$ cat config.mk
export PLATFORM = ihp-sg13g2
export DESIGN_NAME = count_ones_seq
export DESIGN_NICKNAME = d
export VERILOG_FILES = /design/src/rtl/count_ones_seq.sv
export SDC_FILE = /design/constraint.sdc
export NUM_CORES = 1
export LEC_CHECK = 0
export BUFFER_PORTS_ARGS = -buffer_cell sg13g2_buf_4
export CORE_MARGIN = 35
export CORE_UTILIZATION = 50
export CTS_CLUSTER_DIAMETER = 150
export DETAILED_ROUTE_END_ITERATION = 8
export PLACE_DENSITY = 0.73
export SYNTH_ARGS = -nofsm -noshare
export SYNTH_HDL_FRONTEND = slang
export SYNTH_SLANG_ARGS = --single-unit
$ cat constraint.sdc
create_clock -name clk -period 2.6 [get_ports clk]
set_input_delay 0.52 -clock clk [delete_from_list [all_inputs] [get_ports clk]]
set_output_delay 0.52 -clock clk [all_outputs]
set_load 0.02 [all_outputs]
$ cat src/rtl/count_ones_seq.sv
`timescale 1ns/1ps
// count_ones_seq: sequential popcount. Accepts a DATA_WIDTH-bit word, scans it
// CHUNK bits per cycle into an accumulator and presents the number of one-bits
// (plus its parity) until the consumer takes it.
// Optional build macro COUNT_ONES_EARLY_EXIT_EN: finish the scan as soon as the
// remaining unscanned bits are all zero (the result value is unchanged).
module count_ones_seq #(
    parameter int DATA_WIDTH  = 16,
    parameter int CHUNK       = 4,
    parameter int COUNT_WIDTH = 5
) (
    input  logic                   clk,
    input  logic                   reset,
    input  logic                   abort,
    input  logic                   in_valid,
    output logic                   in_ready,
    input  logic [DATA_WIDTH-1:0]  data,
    output logic                   out_valid,
    input  logic                   out_ready,
    output logic [COUNT_WIDTH-1:0] bit_count,
    output logic                   parity
);

    localparam int NCHUNK = DATA_WIDTH / CHUNK;
    localparam int CNT_W  = (NCHUNK > 1) ? $clog2(NCHUNK) : 1;
    localparam logic [CNT_W-1:0] LAST_CNT = CNT_W'(NCHUNK - 1);

    typedef enum logic [1:0] {
        IDLE = 2'd0,
        SCAN = 2'd1,
        DONE = 2'd2
    } state_e;

    state_e                 state_q, state_d;
    logic [DATA_WIDTH-1:0]  shreg_q, shreg_d;
    logic [COUNT_WIDTH-1:0] acc_q, acc_d;
    logic [CNT_W-1:0]       cnt_q, cnt_d;
    logic [COUNT_WIDTH-1:0] count_q, count_d;

    logic [COUNT_WIDTH-1:0] sum;
    logic [DATA_WIDTH-1:0]  shifted;
    logic                   finish;

    // Number of one-bits in one chunk; COUNT_WIDTH is wide enough for the whole word.
    function automatic logic [COUNT_WIDTH-1:0] chunk_pop(input logic [CHUNK-1:0] c);
        logic [COUNT_WIDTH-1:0] n;
        n = '0;
        for (int i = 0; i < CHUNK; i++) begin
            n = n + COUNT_WIDTH'(c[i]);
        end
        return n;
    endfunction

    // Next-state and datapath update; abort overrides every transition.
    always_comb begin
        state_d = state_q;
        shreg_d = shreg_q;
        acc_d   = acc_q;
        cnt_d   = cnt_q;
        count_d = count_q;

        sum     = acc_q + chunk_pop(shreg_q[CHUNK-1:0]);
        shifted = shreg_q >> CHUNK;
`ifdef COUNT_ONES_EARLY_EXIT_EN
        finish  = (cnt_q == LAST_CNT) || (shifted == '0);
`else
        finish  = (cnt_q == LAST_CNT);
`endif

        if (abort) begin
            state_d = IDLE;
        end else begin
            case (state_q)
                IDLE: begin
                    if (in_valid) begin
                        shreg_d = data;
                        acc_d   = '0;
                        cnt_d   = '0;
                        state_d = SCAN;
                    end
                end
                SCAN: begin
                    acc_d   = sum;
                    shreg_d = shifted;
                    cnt_d   = cnt_q + CNT_W'(1);
                    if (finish) begin
                        count_d = sum;
                        state_d = DONE;
                    end
                end
                DONE: begin
                    if (out_ready) begin
                        state_d = IDLE;
                    end
                end
                default: state_d = IDLE;
            endcase
        end
    end

    // State and datapath registers; reset discards any job in flight.
    always_ff @(posedge clk or negedge reset) begin
        if (!reset) begin
            state_q <= IDLE;
            shreg_q <= '0;
            acc_q   <= '0;
            cnt_q   <= '0;
            count_q <= '0;
        end else begin
            state_q <= state_d;
            shreg_q <= shreg_d;
            acc_q   <= acc_d;
            cnt_q   <= cnt_d;
            count_q <= count_d;
        end
    end

    assign in_ready  = (state_q == IDLE);
    assign out_valid = (state_q == DONE);
    assign bit_count = count_q;
    assign parity    = count_q[0];

endmodule

==> results of run 1 <==
-- cell type report --
type | instances | area [um2]
Clock buffer | 9 | 131
Inverter | 10 | 54.4
Sequential cell | 30 | 1470
Multi-Input combinational cell | 114 | 1240
Timing Repair Buffer | 44 | 523
Fill cell | 286 | 2080
Clock inverter | 2 | 10.9
-- Yosys cell counts, drive strengths merged --
cell type | n | area (um2)
a21o | 1 | 12.7
a21oi | 13 | 118
a221oi | 1 | 14.5
a22oi | 3 | 32.5
and2 | 1 | 9.07
and4 | 1 | 14.5
buf | 12 | 187
dfrbpq | 30 | 1470
inv | 10 | 54.4
mux2 | 18 | 328
nand2 | 11 | 79.8
nand2b | 2 | 18.1
nand3 | 8 | 72.6
nand3b | 3 | 38.1
nand4 | 4 | 43.5
nor2 | 15 | 112
nor2b | 2 | 18.1
nor3 | 2 | 18.1
nor4 | 2 | 21.8
o21ai | 17 | 154
or2 | 1 | 9.07
or3 | 1 | 12.7
xnor2 | 7 | 102
xor2 | 1 | 14.5
-- per-layer routing --
| layer | wire, um | part of all wire, % | vias to the layer above | global-route usage, % |
|---|---|---|---|---|
| Metal5 | 0 | 0 | - | 0 |
| Metal4 | 60 | 1.1 | 0 | 0 |
| Metal3 | 2310 | 44 | 12 | 5.59 |
| Metal2 | 2870 | 55 | 565 | 8.76 |
| Metal1 | - | - | 683 | - |
-- registers in the layout, summed over array words and instances (netlist names) --
name,count
acc_q,5
bit_count,5
cnt_q,2
shreg_q,16
state_q,2
-- worst max path at each step --
stage               startpoint                      end  slack [ns]  depth (start not counted)
floorplan                abort   shreg_q[6]$_DFFE_PN0P_        1.37                          5
global placement         abort   shreg_q[6]$_DFFE_PN0P_        1.05                          6
detailed placement       abort   shreg_q[7]$_DFFE_PN0P_        0.98                          6
CTS                      abort   shreg_q[7]$_DFFE_PN0P_        1.21                          6
global route             abort  shreg_q[15]$_DFFE_PN0P_        1.12                          7
finish                   abort   shreg_q[7]$_DFFE_PN0P_        1.19                          6
-- power breakdown --
group | internal [mW] | switching, mW | total (mW)
sequential | 0.736 | 0.0445 | 0.781
clock | 0.128 | 0.107 | 0.236
combinational | 0.143 | 0.154 | 0.298
-- worst max-delay path: stages --
cell,delay [ns]
buf_4,0.07
nor2_1,0.08
nor2b_1,0.26
buf_1,0.20
buf_1,0.19
mux2_1,0.19
-- metrics by stage --
step	hold WS (ns)	area, um2	setup slack, ns	utilization (%)	power, mW
final	0.284	3430	1.19	62.2	1.31
after global routing	0.296	3430	1.12	62.2	1.38
after CTS	0.287	3430	1.21	62.2	1.32
after detailed placement	0.278	3290	0.978	59.7	1.08
after global placement	0.274	3290	1.05	59.7	1.07
after floorplan	0.273	2960	1.37	-	1.02
-- cells by family after synthesis --
group / Yosys count / synth area share, %
AOI/OAI and AO/OA: 35 / 11.2
xor gates and xnor gates: 8 / 3.93
buffers and inverters: 22 / 8.16
DFF: 30 / 49.7
muxes: 18 / 11.1
and+or+nand+nor: 53 / 15.8
==> impl_metrics.yaml, run 1 <==
worst_setup_path:
  rrSetupSlack_ns: 1.24
  startpoint_type: "primary input"
  cp-end-kind: "flop"
  crit_fanout: 8
  rr_startpoint: "acc_q[0]$_DFFE_PN0P_"
  critPathArrivalTime_ns: 1.51
  cp_data_required_time_ns: 2.70
  r2r_end: "acc_q[4]$_DFFE_PN0P_"
  setup.worst_path.class: "in2reg"
  rr_worst_depth: 6
clock_network:
  cts_tree: "done"
  postCtsSetupRepairBufs: 0
  clock-root-buffer: "buf_4"
  clk_path_buf_depth: 2
  cts_made_buffers: 9
  htreeDepth: 3
  cts_sinks: 30
  clock_latency_ns: 0.22
  hold_buffers: 0
  clkTransAtPathRegs_ns: 0.04
  post_cts_resized: 0
die:
  placeableCoreArea_um2: 5520
  die_area_um2: 21600
  pin_count: 29
  die_y_um: 147
  well_tap_count: 0
  num_rows: 19
  start_util_pct: 53.6
  die_w_um: 147
pwr:
  p_leak_nw: 151
  powerDensity_nw_per_um2: 383
  ir_drop_uv: 1600
detailed_routing:
  wl_per_cell_um: 25.1
  drc_errors: 0
  drt-initial-drc-count: 80
  wirelength_um: 5250
  viasPerCell: 6.03
  vias: 1260
  first_pass_iters: 4
  final_antenna_net_count: 0
placement:
  port_buffers: 28
  dp_cells: 198
  gp_congestion: 0.522
  hpwl_um: 4250
sta:
  tightestPinTransition_ns: 0.247
  finalCritPeriodShare_pct: 54.1
  finalClockSkew_ns: 0.00574
  max_slew_margin_pct: 90.2
  fin_setup_tns_ns: 0
  period_needed_ns: 1.41
  setup-violations-final: 0
  rsz0062_at_grt: "no"
  fanout_violations: 0
  clock.fmax_mhz: 711
  finalHoldViolCount: 0
  final-max-slew-violation-count: 0
logic_synthesis:
  postSynthCellCount: 166
  yosysWarnings: 1
  synthDistinctLibCells: 30
  syn-num-nets: 187
  synth-seq-area-share_pct: 49.7
  synth_seq_cells: 30
  synthesis.area_um2: 2960
  synth.avg_cell_area_um2: 17.8
run_status:
  status: "completed"
finish:
  fin_cells: 209
  area_growth_pct: 16.1
  antenna_cells: 0
  final_cell_mix: "buf_4, dfrbpq_1, mux2_1, o21ai_1, buf_1"
  drive_gt1_share_pct: 18.7
  layout.cells.most_common: "buf_4"
  layout.nets: 230
global_routing:
  grt_max_degree: 9
  grt_pass1_vias: 1363
  grt.overflow.total: 0
  antenna_found_initial: 0
  grt_use_total_pct: 3.51
  grt_pass1_wl_um: 8480
flow_run:
  drv_cap: 0
min_path:
  hp-class: "reg2reg"
  hold_depth: 2
  worstHoldStart: "bit_count[2]$_DFFE_PN0P_"
  hold_end: "bit_count[2]$_DFFE_PN0P_"
Note: power is estimated with default switching activity, not from simulation.
==> run 2: changes to the inputs <==
PLACE_DENSITY = 0.76   (was 0.73)
clock period = 1.2 ns   (was 2.6 ns; I/O delays follow)
==> impl_metrics.yaml, run 2 (synthesis gave the netlist of run 1 again) <==
detailed_routing:
  viasPerCell: 6.03
  wirelength_um: 5770
  drc_errors: 0
  final_antenna_net_count: 0
  first_pass_iters: 4
  wl_per_cell_um: 26.8
  vias: 1297
  drt-initial-drc-count: 54
clock_network:
  clkTransAtPathRegs_ns: 0.04
  clk_path_buf_depth: 2
  cts_sinks: 30
  clock_latency_ns: 0.22
  cts_made_buffers: 9
  clock-root-buffer: "buf_4"
  htreeDepth: 3
  cts_tree: "done"
  hold_buffers: 0
sta:
  finalCritPeriodShare_pct: 94.4
  fin_setup_tns_ns: 0
  setup-violations-final: 0
  tightestPinTransition_ns: 0.225
  hold_slack_ns: 0.181
  setup_ws_ns: 0.0673
  final-max-slew-violation-count: 0
  clock.fmax_mhz: 883
  max_slew_margin_pct: 91.0
  period_needed_ns: 1.13
  finalHoldViolCount: 0
  finalClockSkew_ns: 0.00505
  fanout_violations: 0
global_routing:
  grt_max_degree: 9
  grt.overflow.total: 0
  grt_use_total_pct: 3.74
  grt_pass1_vias: 1301
  grt_pass1_wl_um: 8790
  antenna_found_initial: 0
worst_setup_path:
  startpoint: "shreg_q[2]$_DFFE_PN0P_"
  critPathArrivalTime_ns: 1.22
  setup.worst_path.class: "reg2reg"
  rr_startpoint: "shreg_q[2]$_DFFE_PN0P_"
  crit_fanout: 7
  rr_worst_depth: 6
  r2r_end: "bit_count[1]$_DFFE_PN0P_"
  startpoint_type: "flop"
  cp-end-kind: "flop"
  rrSetupSlack_ns: 0.07
  endpoint: "bit_count[1]$_DFFE_PN0P_"
  cp_data_required_time_ns: 1.29
placement:
  place_ws_ns: 0.0598
  port_buffers: 28
  placed_area_um2: 3370
  gp_congestion: 0.524
  dp_cells: 203
  hpwl_um: 4640
finish:
  fin_cells: 215
  antenna_cells: 0
  largest_reg_flops: 16
  layout.cells.most_common: "buf_4"
  final_core_util_pct: 63.9
  multi_input_area_um2: 1240
  fillers: 279
  layout.nets: 236
  final_cell_mix: "buf_4, dfrbpq_1, mux2_1, o21ai_1, buf_1"
  area_growth_pct: 19.3
  top_register: "shreg_q"
  post-route-cell-area_um2: 3530
  regArea_um2: 1470
  drive_gt1_share_pct: 21.9
die:
  placeableCoreArea_um2: 5520
  die_area_um2: 21600
  num_rows: 19
  start_util_pct: 53.6
  pin_count: 29
  well_tap_count: 0
  die_w_um: 147
  die_y_um: 147
pwr:
  p_leak_nw: 147
  totalPowerFinal_mw: 2.89
  ir_drop_uv: 8330
  powerDensity_nw_per_um2: 821
flow_run:
  drv_cap: 0
run_status:
  status: "completed"
min_path:
  hp-class: "in2reg"
run 2: cell types whose count changed in the layout (fill, tap and decap cells not counted), sizes merged:
cell | before | now
buf | 53 | 59
run 2: cell type report:
type                       instances  area share, %
timing repair buffer              50           17.4
clock buffer                       9           3.71
sequential                        30           41.7
clock inverter                     2          0.309
multi-input combinational        114           35.3
inverter                          10           1.54
run 2: worst max-delay path, stage by stage (launching register included):
cell and delay [ns]:
dfrbpq_1 0.24, buf_1 0.14, nor4_1 0.07, nor3_1 0.13, nand4_1 0.20, xnor2_1 0.14
o21ai_1 0.08
run 2: how the worst min path moves through the flow:
stage	end	from	slack, ns	depth (start not counted)
floorplan	acc_q[4]$_DFFE_PN0P_	acc_q[4]$_DFFE_PN0P_	0.27	2
global route	shreg_q[13]$_DFFE_PN0P_	data[13]	0.17	3
detailed placement	bit_count[1]$_DFFE_PN0P_	bit_count[1]$_DFFE_PN0P_	0.28	2
global placement	bit_count[2]$_DFFE_PN0P_	bit_count[2]$_DFFE_PN0P_	0.27	2
finish	shreg_q[13]$_DFFE_PN0P_	data[13]	0.18	3
CTS	shreg_q[13]$_DFFE_PN0P_	data[13]	0.18	3
run 2: metal layers:
layer | wire (um) | up-vias | GRT usage [%]
Metal1 | - | 696 | -
Metal2 | 3240 | 563 | 9.70
Metal4 | 168 | 0 | 0
Metal5 | 0 | - | 0
Metal3 | 2360 | 38 | 5.69
run 2: timing repair:
action,4_1_cts,5_1_grt
resized for setup,0,2
endpoints found under the setup margin,0,3
setup buffers,0,1
run 2: power by group:
group	internal, mW	switching (mW)
sequential	1.60	0.0994
combinational	0.336	0.336
clock	0.279	0.245
==> run 3: changes to the inputs <==
PLACE_DENSITY = 0.84   (was 0.76)
==> impl_metrics.yaml, run 3 (synthesis gave the netlist of run 1 again) <==
run_status:
  status: "completed"
sta:
  fanout_violations: 0
  fin_setup_tns_ns: 0
  finalCritPeriodShare_pct: 93.8
  clock.fmax_mhz: 888
  period_needed_ns: 1.13
  final-max-slew-violation-count: 0
  finalHoldViolCount: 0
  rsz0062_at_grt: "no"
  max_slew_margin_pct: 90.6
  tightestPinTransition_ns: 0.236
  finalClockSkew_ns: 0.00383
  setup-violations-final: 0
clock_network:
  cts_made_buffers: 9
  clock_latency_ns: 0.22
  clkTransAtPathRegs_ns: 0.04
  hold_buffers: 0
  cts_tree: "done"
  clock-root-buffer: "buf_4"
  htreeDepth: 3
  cts_sinks: 30
  clk_path_buf_depth: 2
global_routing:
  grt_pass1_vias: 1291
  grt_use_total_pct: 3.69
  antenna_found_initial: 0
  grt_pass1_wl_um: 8600
  grt_max_degree: 9
  grt.overflow.total: 0
finish:
  fillers: 280
  multi_input_area_um2: 1240
  largest_reg_flops: 16
  final_cell_mix: "buf_4, dfrbpq_1, mux2_1, o21ai_1, nor2_1"
  top_register: "shreg_q"
  drive_gt1_share_pct: 24.1
  regArea_um2: 1480
  antenna_cells: 0
  layout.nets: 233
  post-route-cell-area_um2: 3490
  layout.cells.most_common: "buf_4"
  area_growth_pct: 18.1
die:
  die_y_um: 147
  num_rows: 19
  pin_count: 29
  placeableCoreArea_um2: 5520
  die_area_um2: 21600
  well_tap_count: 0
  start_util_pct: 53.6
  die_w_um: 147
detailed_routing:
  vias: 1309
  viasPerCell: 6.17
  final_antenna_net_count: 0
  first_pass_iters: 4
  drt-initial-drc-count: 82
  wirelength_um: 5690
  wl_per_cell_um: 26.8
  drc_errors: 0
placement:
  port_buffers: 28
  hpwl_um: 4660
  placed_area_um2: 3330
  gp_congestion: 0.525
worst_setup_path:
  critPathArrivalTime_ns: 1.21
  startpoint_type: "flop"
  worstPathCellList: "a22oi_1 > a221oi_1 > nand3_1 > xnor2_1 > o21ai_1"
  slowest_delay_ns: 0.23
  crit_fanout: 8
  critPathSlowestCell: "dfrbpq_2"
  cp_data_required_time_ns: 1.29
  cp_num_buf_inv: 0
  setup.worst_path.class: "reg2reg"
  cpLargestDelayFamily: "compound AO/OA/AOI/OAI gates"
  cp-end-kind: "flop"
pwr:
  p_leak_nw: 151
  ir_drop_uv: 3710
  powerDensity_nw_per_um2: 834
min_path:
  hp-class: "in2reg"
flow_run:
  drv_cap: 0
[run 3: changes by cell type in the layout (fill, tap and decap cells not counted), sizes merged]
cell  delta
buf      -3
[run 3: worst register-to-register path, delay by kind of cell, from the launching register on]
family,cells,stage delay [ns]
AOI/OAI and AO/OA,3,0.42
xor gates and xnor gates,1,0.14
DFF,1,0.23
and+or+nand+nor,1,0.21
[run 3: path summary, 6_finish.rpt]
path                            slack (ns)                  endpoint                     start  depth (start not counted)
worst max-delay path                  0.07  bit_count[3]$_DFFE_PN0P_    shreg_q[2]$_DFFE_PN0P_                          5
worst min-delay path                  0.19   shreg_q[15]$_DFFE_PN0P_                  data[15]                          3
worst max register to register        0.07  bit_count[3]$_DFFE_PN0P_    shreg_q[2]$_DFFE_PN0P_                          5
worst min register to register        0.29  bit_count[1]$_DFFE_PN0P_  bit_count[1]$_DFFE_PN0P_                          2
max in group asynchronous             0.69    shreg_q[1]$_DFFE_PN0P_                     reset                          2
min in group asynchronous             0.21      cnt_q[0]$_DFFE_PN0P_                     reset                          1
[run 3: layer usage]
layer	up-vias	global-route usage (%)	wire length [um]
Metal1	687	-	-
Metal2	581	9.42	3260
Metal3	41	5.49	2220
Metal4	0	0.286	208
Metal5	-	0	0
[run 3: timing repair]
| item | 4_1_cts | 5_1_grt |
|---|---|---|
| endpoints found under the setup margin | 0 | 6 |
| setup buffers | 0 | 1 |
| resized for setup | 0 | 5 |
[run 3: area by class of cell]
type	instances	area share, %
clock buffers	9	3.74
multi-input cells	114	35.7
inverters	10	1.61
flip-flops and latches	30	42.3
repair buffers	47	16.4
clock inverters	2	0.312
[run 3: through the flow]
step	utilization [%]	std cells	total power [mW]	hold slack [ns]	setup slack, ns
2_1_floorplan	-	166	2.21	0.273	0.169
3_3_place_gp	60.4	200	2.33	0.275	0.130
3_5_place_dp	60.4	200	2.39	0.279	0.0560
4_1_cts	63.0	211	2.90	0.178	0.0419
5_1_grt	63.3	212	3.04	0.164	0.0265
6_report	63.3	212	2.91	0.192	0.0744
[run 3: power breakdown]
part | switching [mW] | total [mW] | internal (mW)
clock | 0.225 | 0.504 | 0.278
sequential | 0.104 | 1.71 | 1.60
combinational | 0.350 | 0.699 | 0.348
total | 0.680 | 2.91 | 2.23
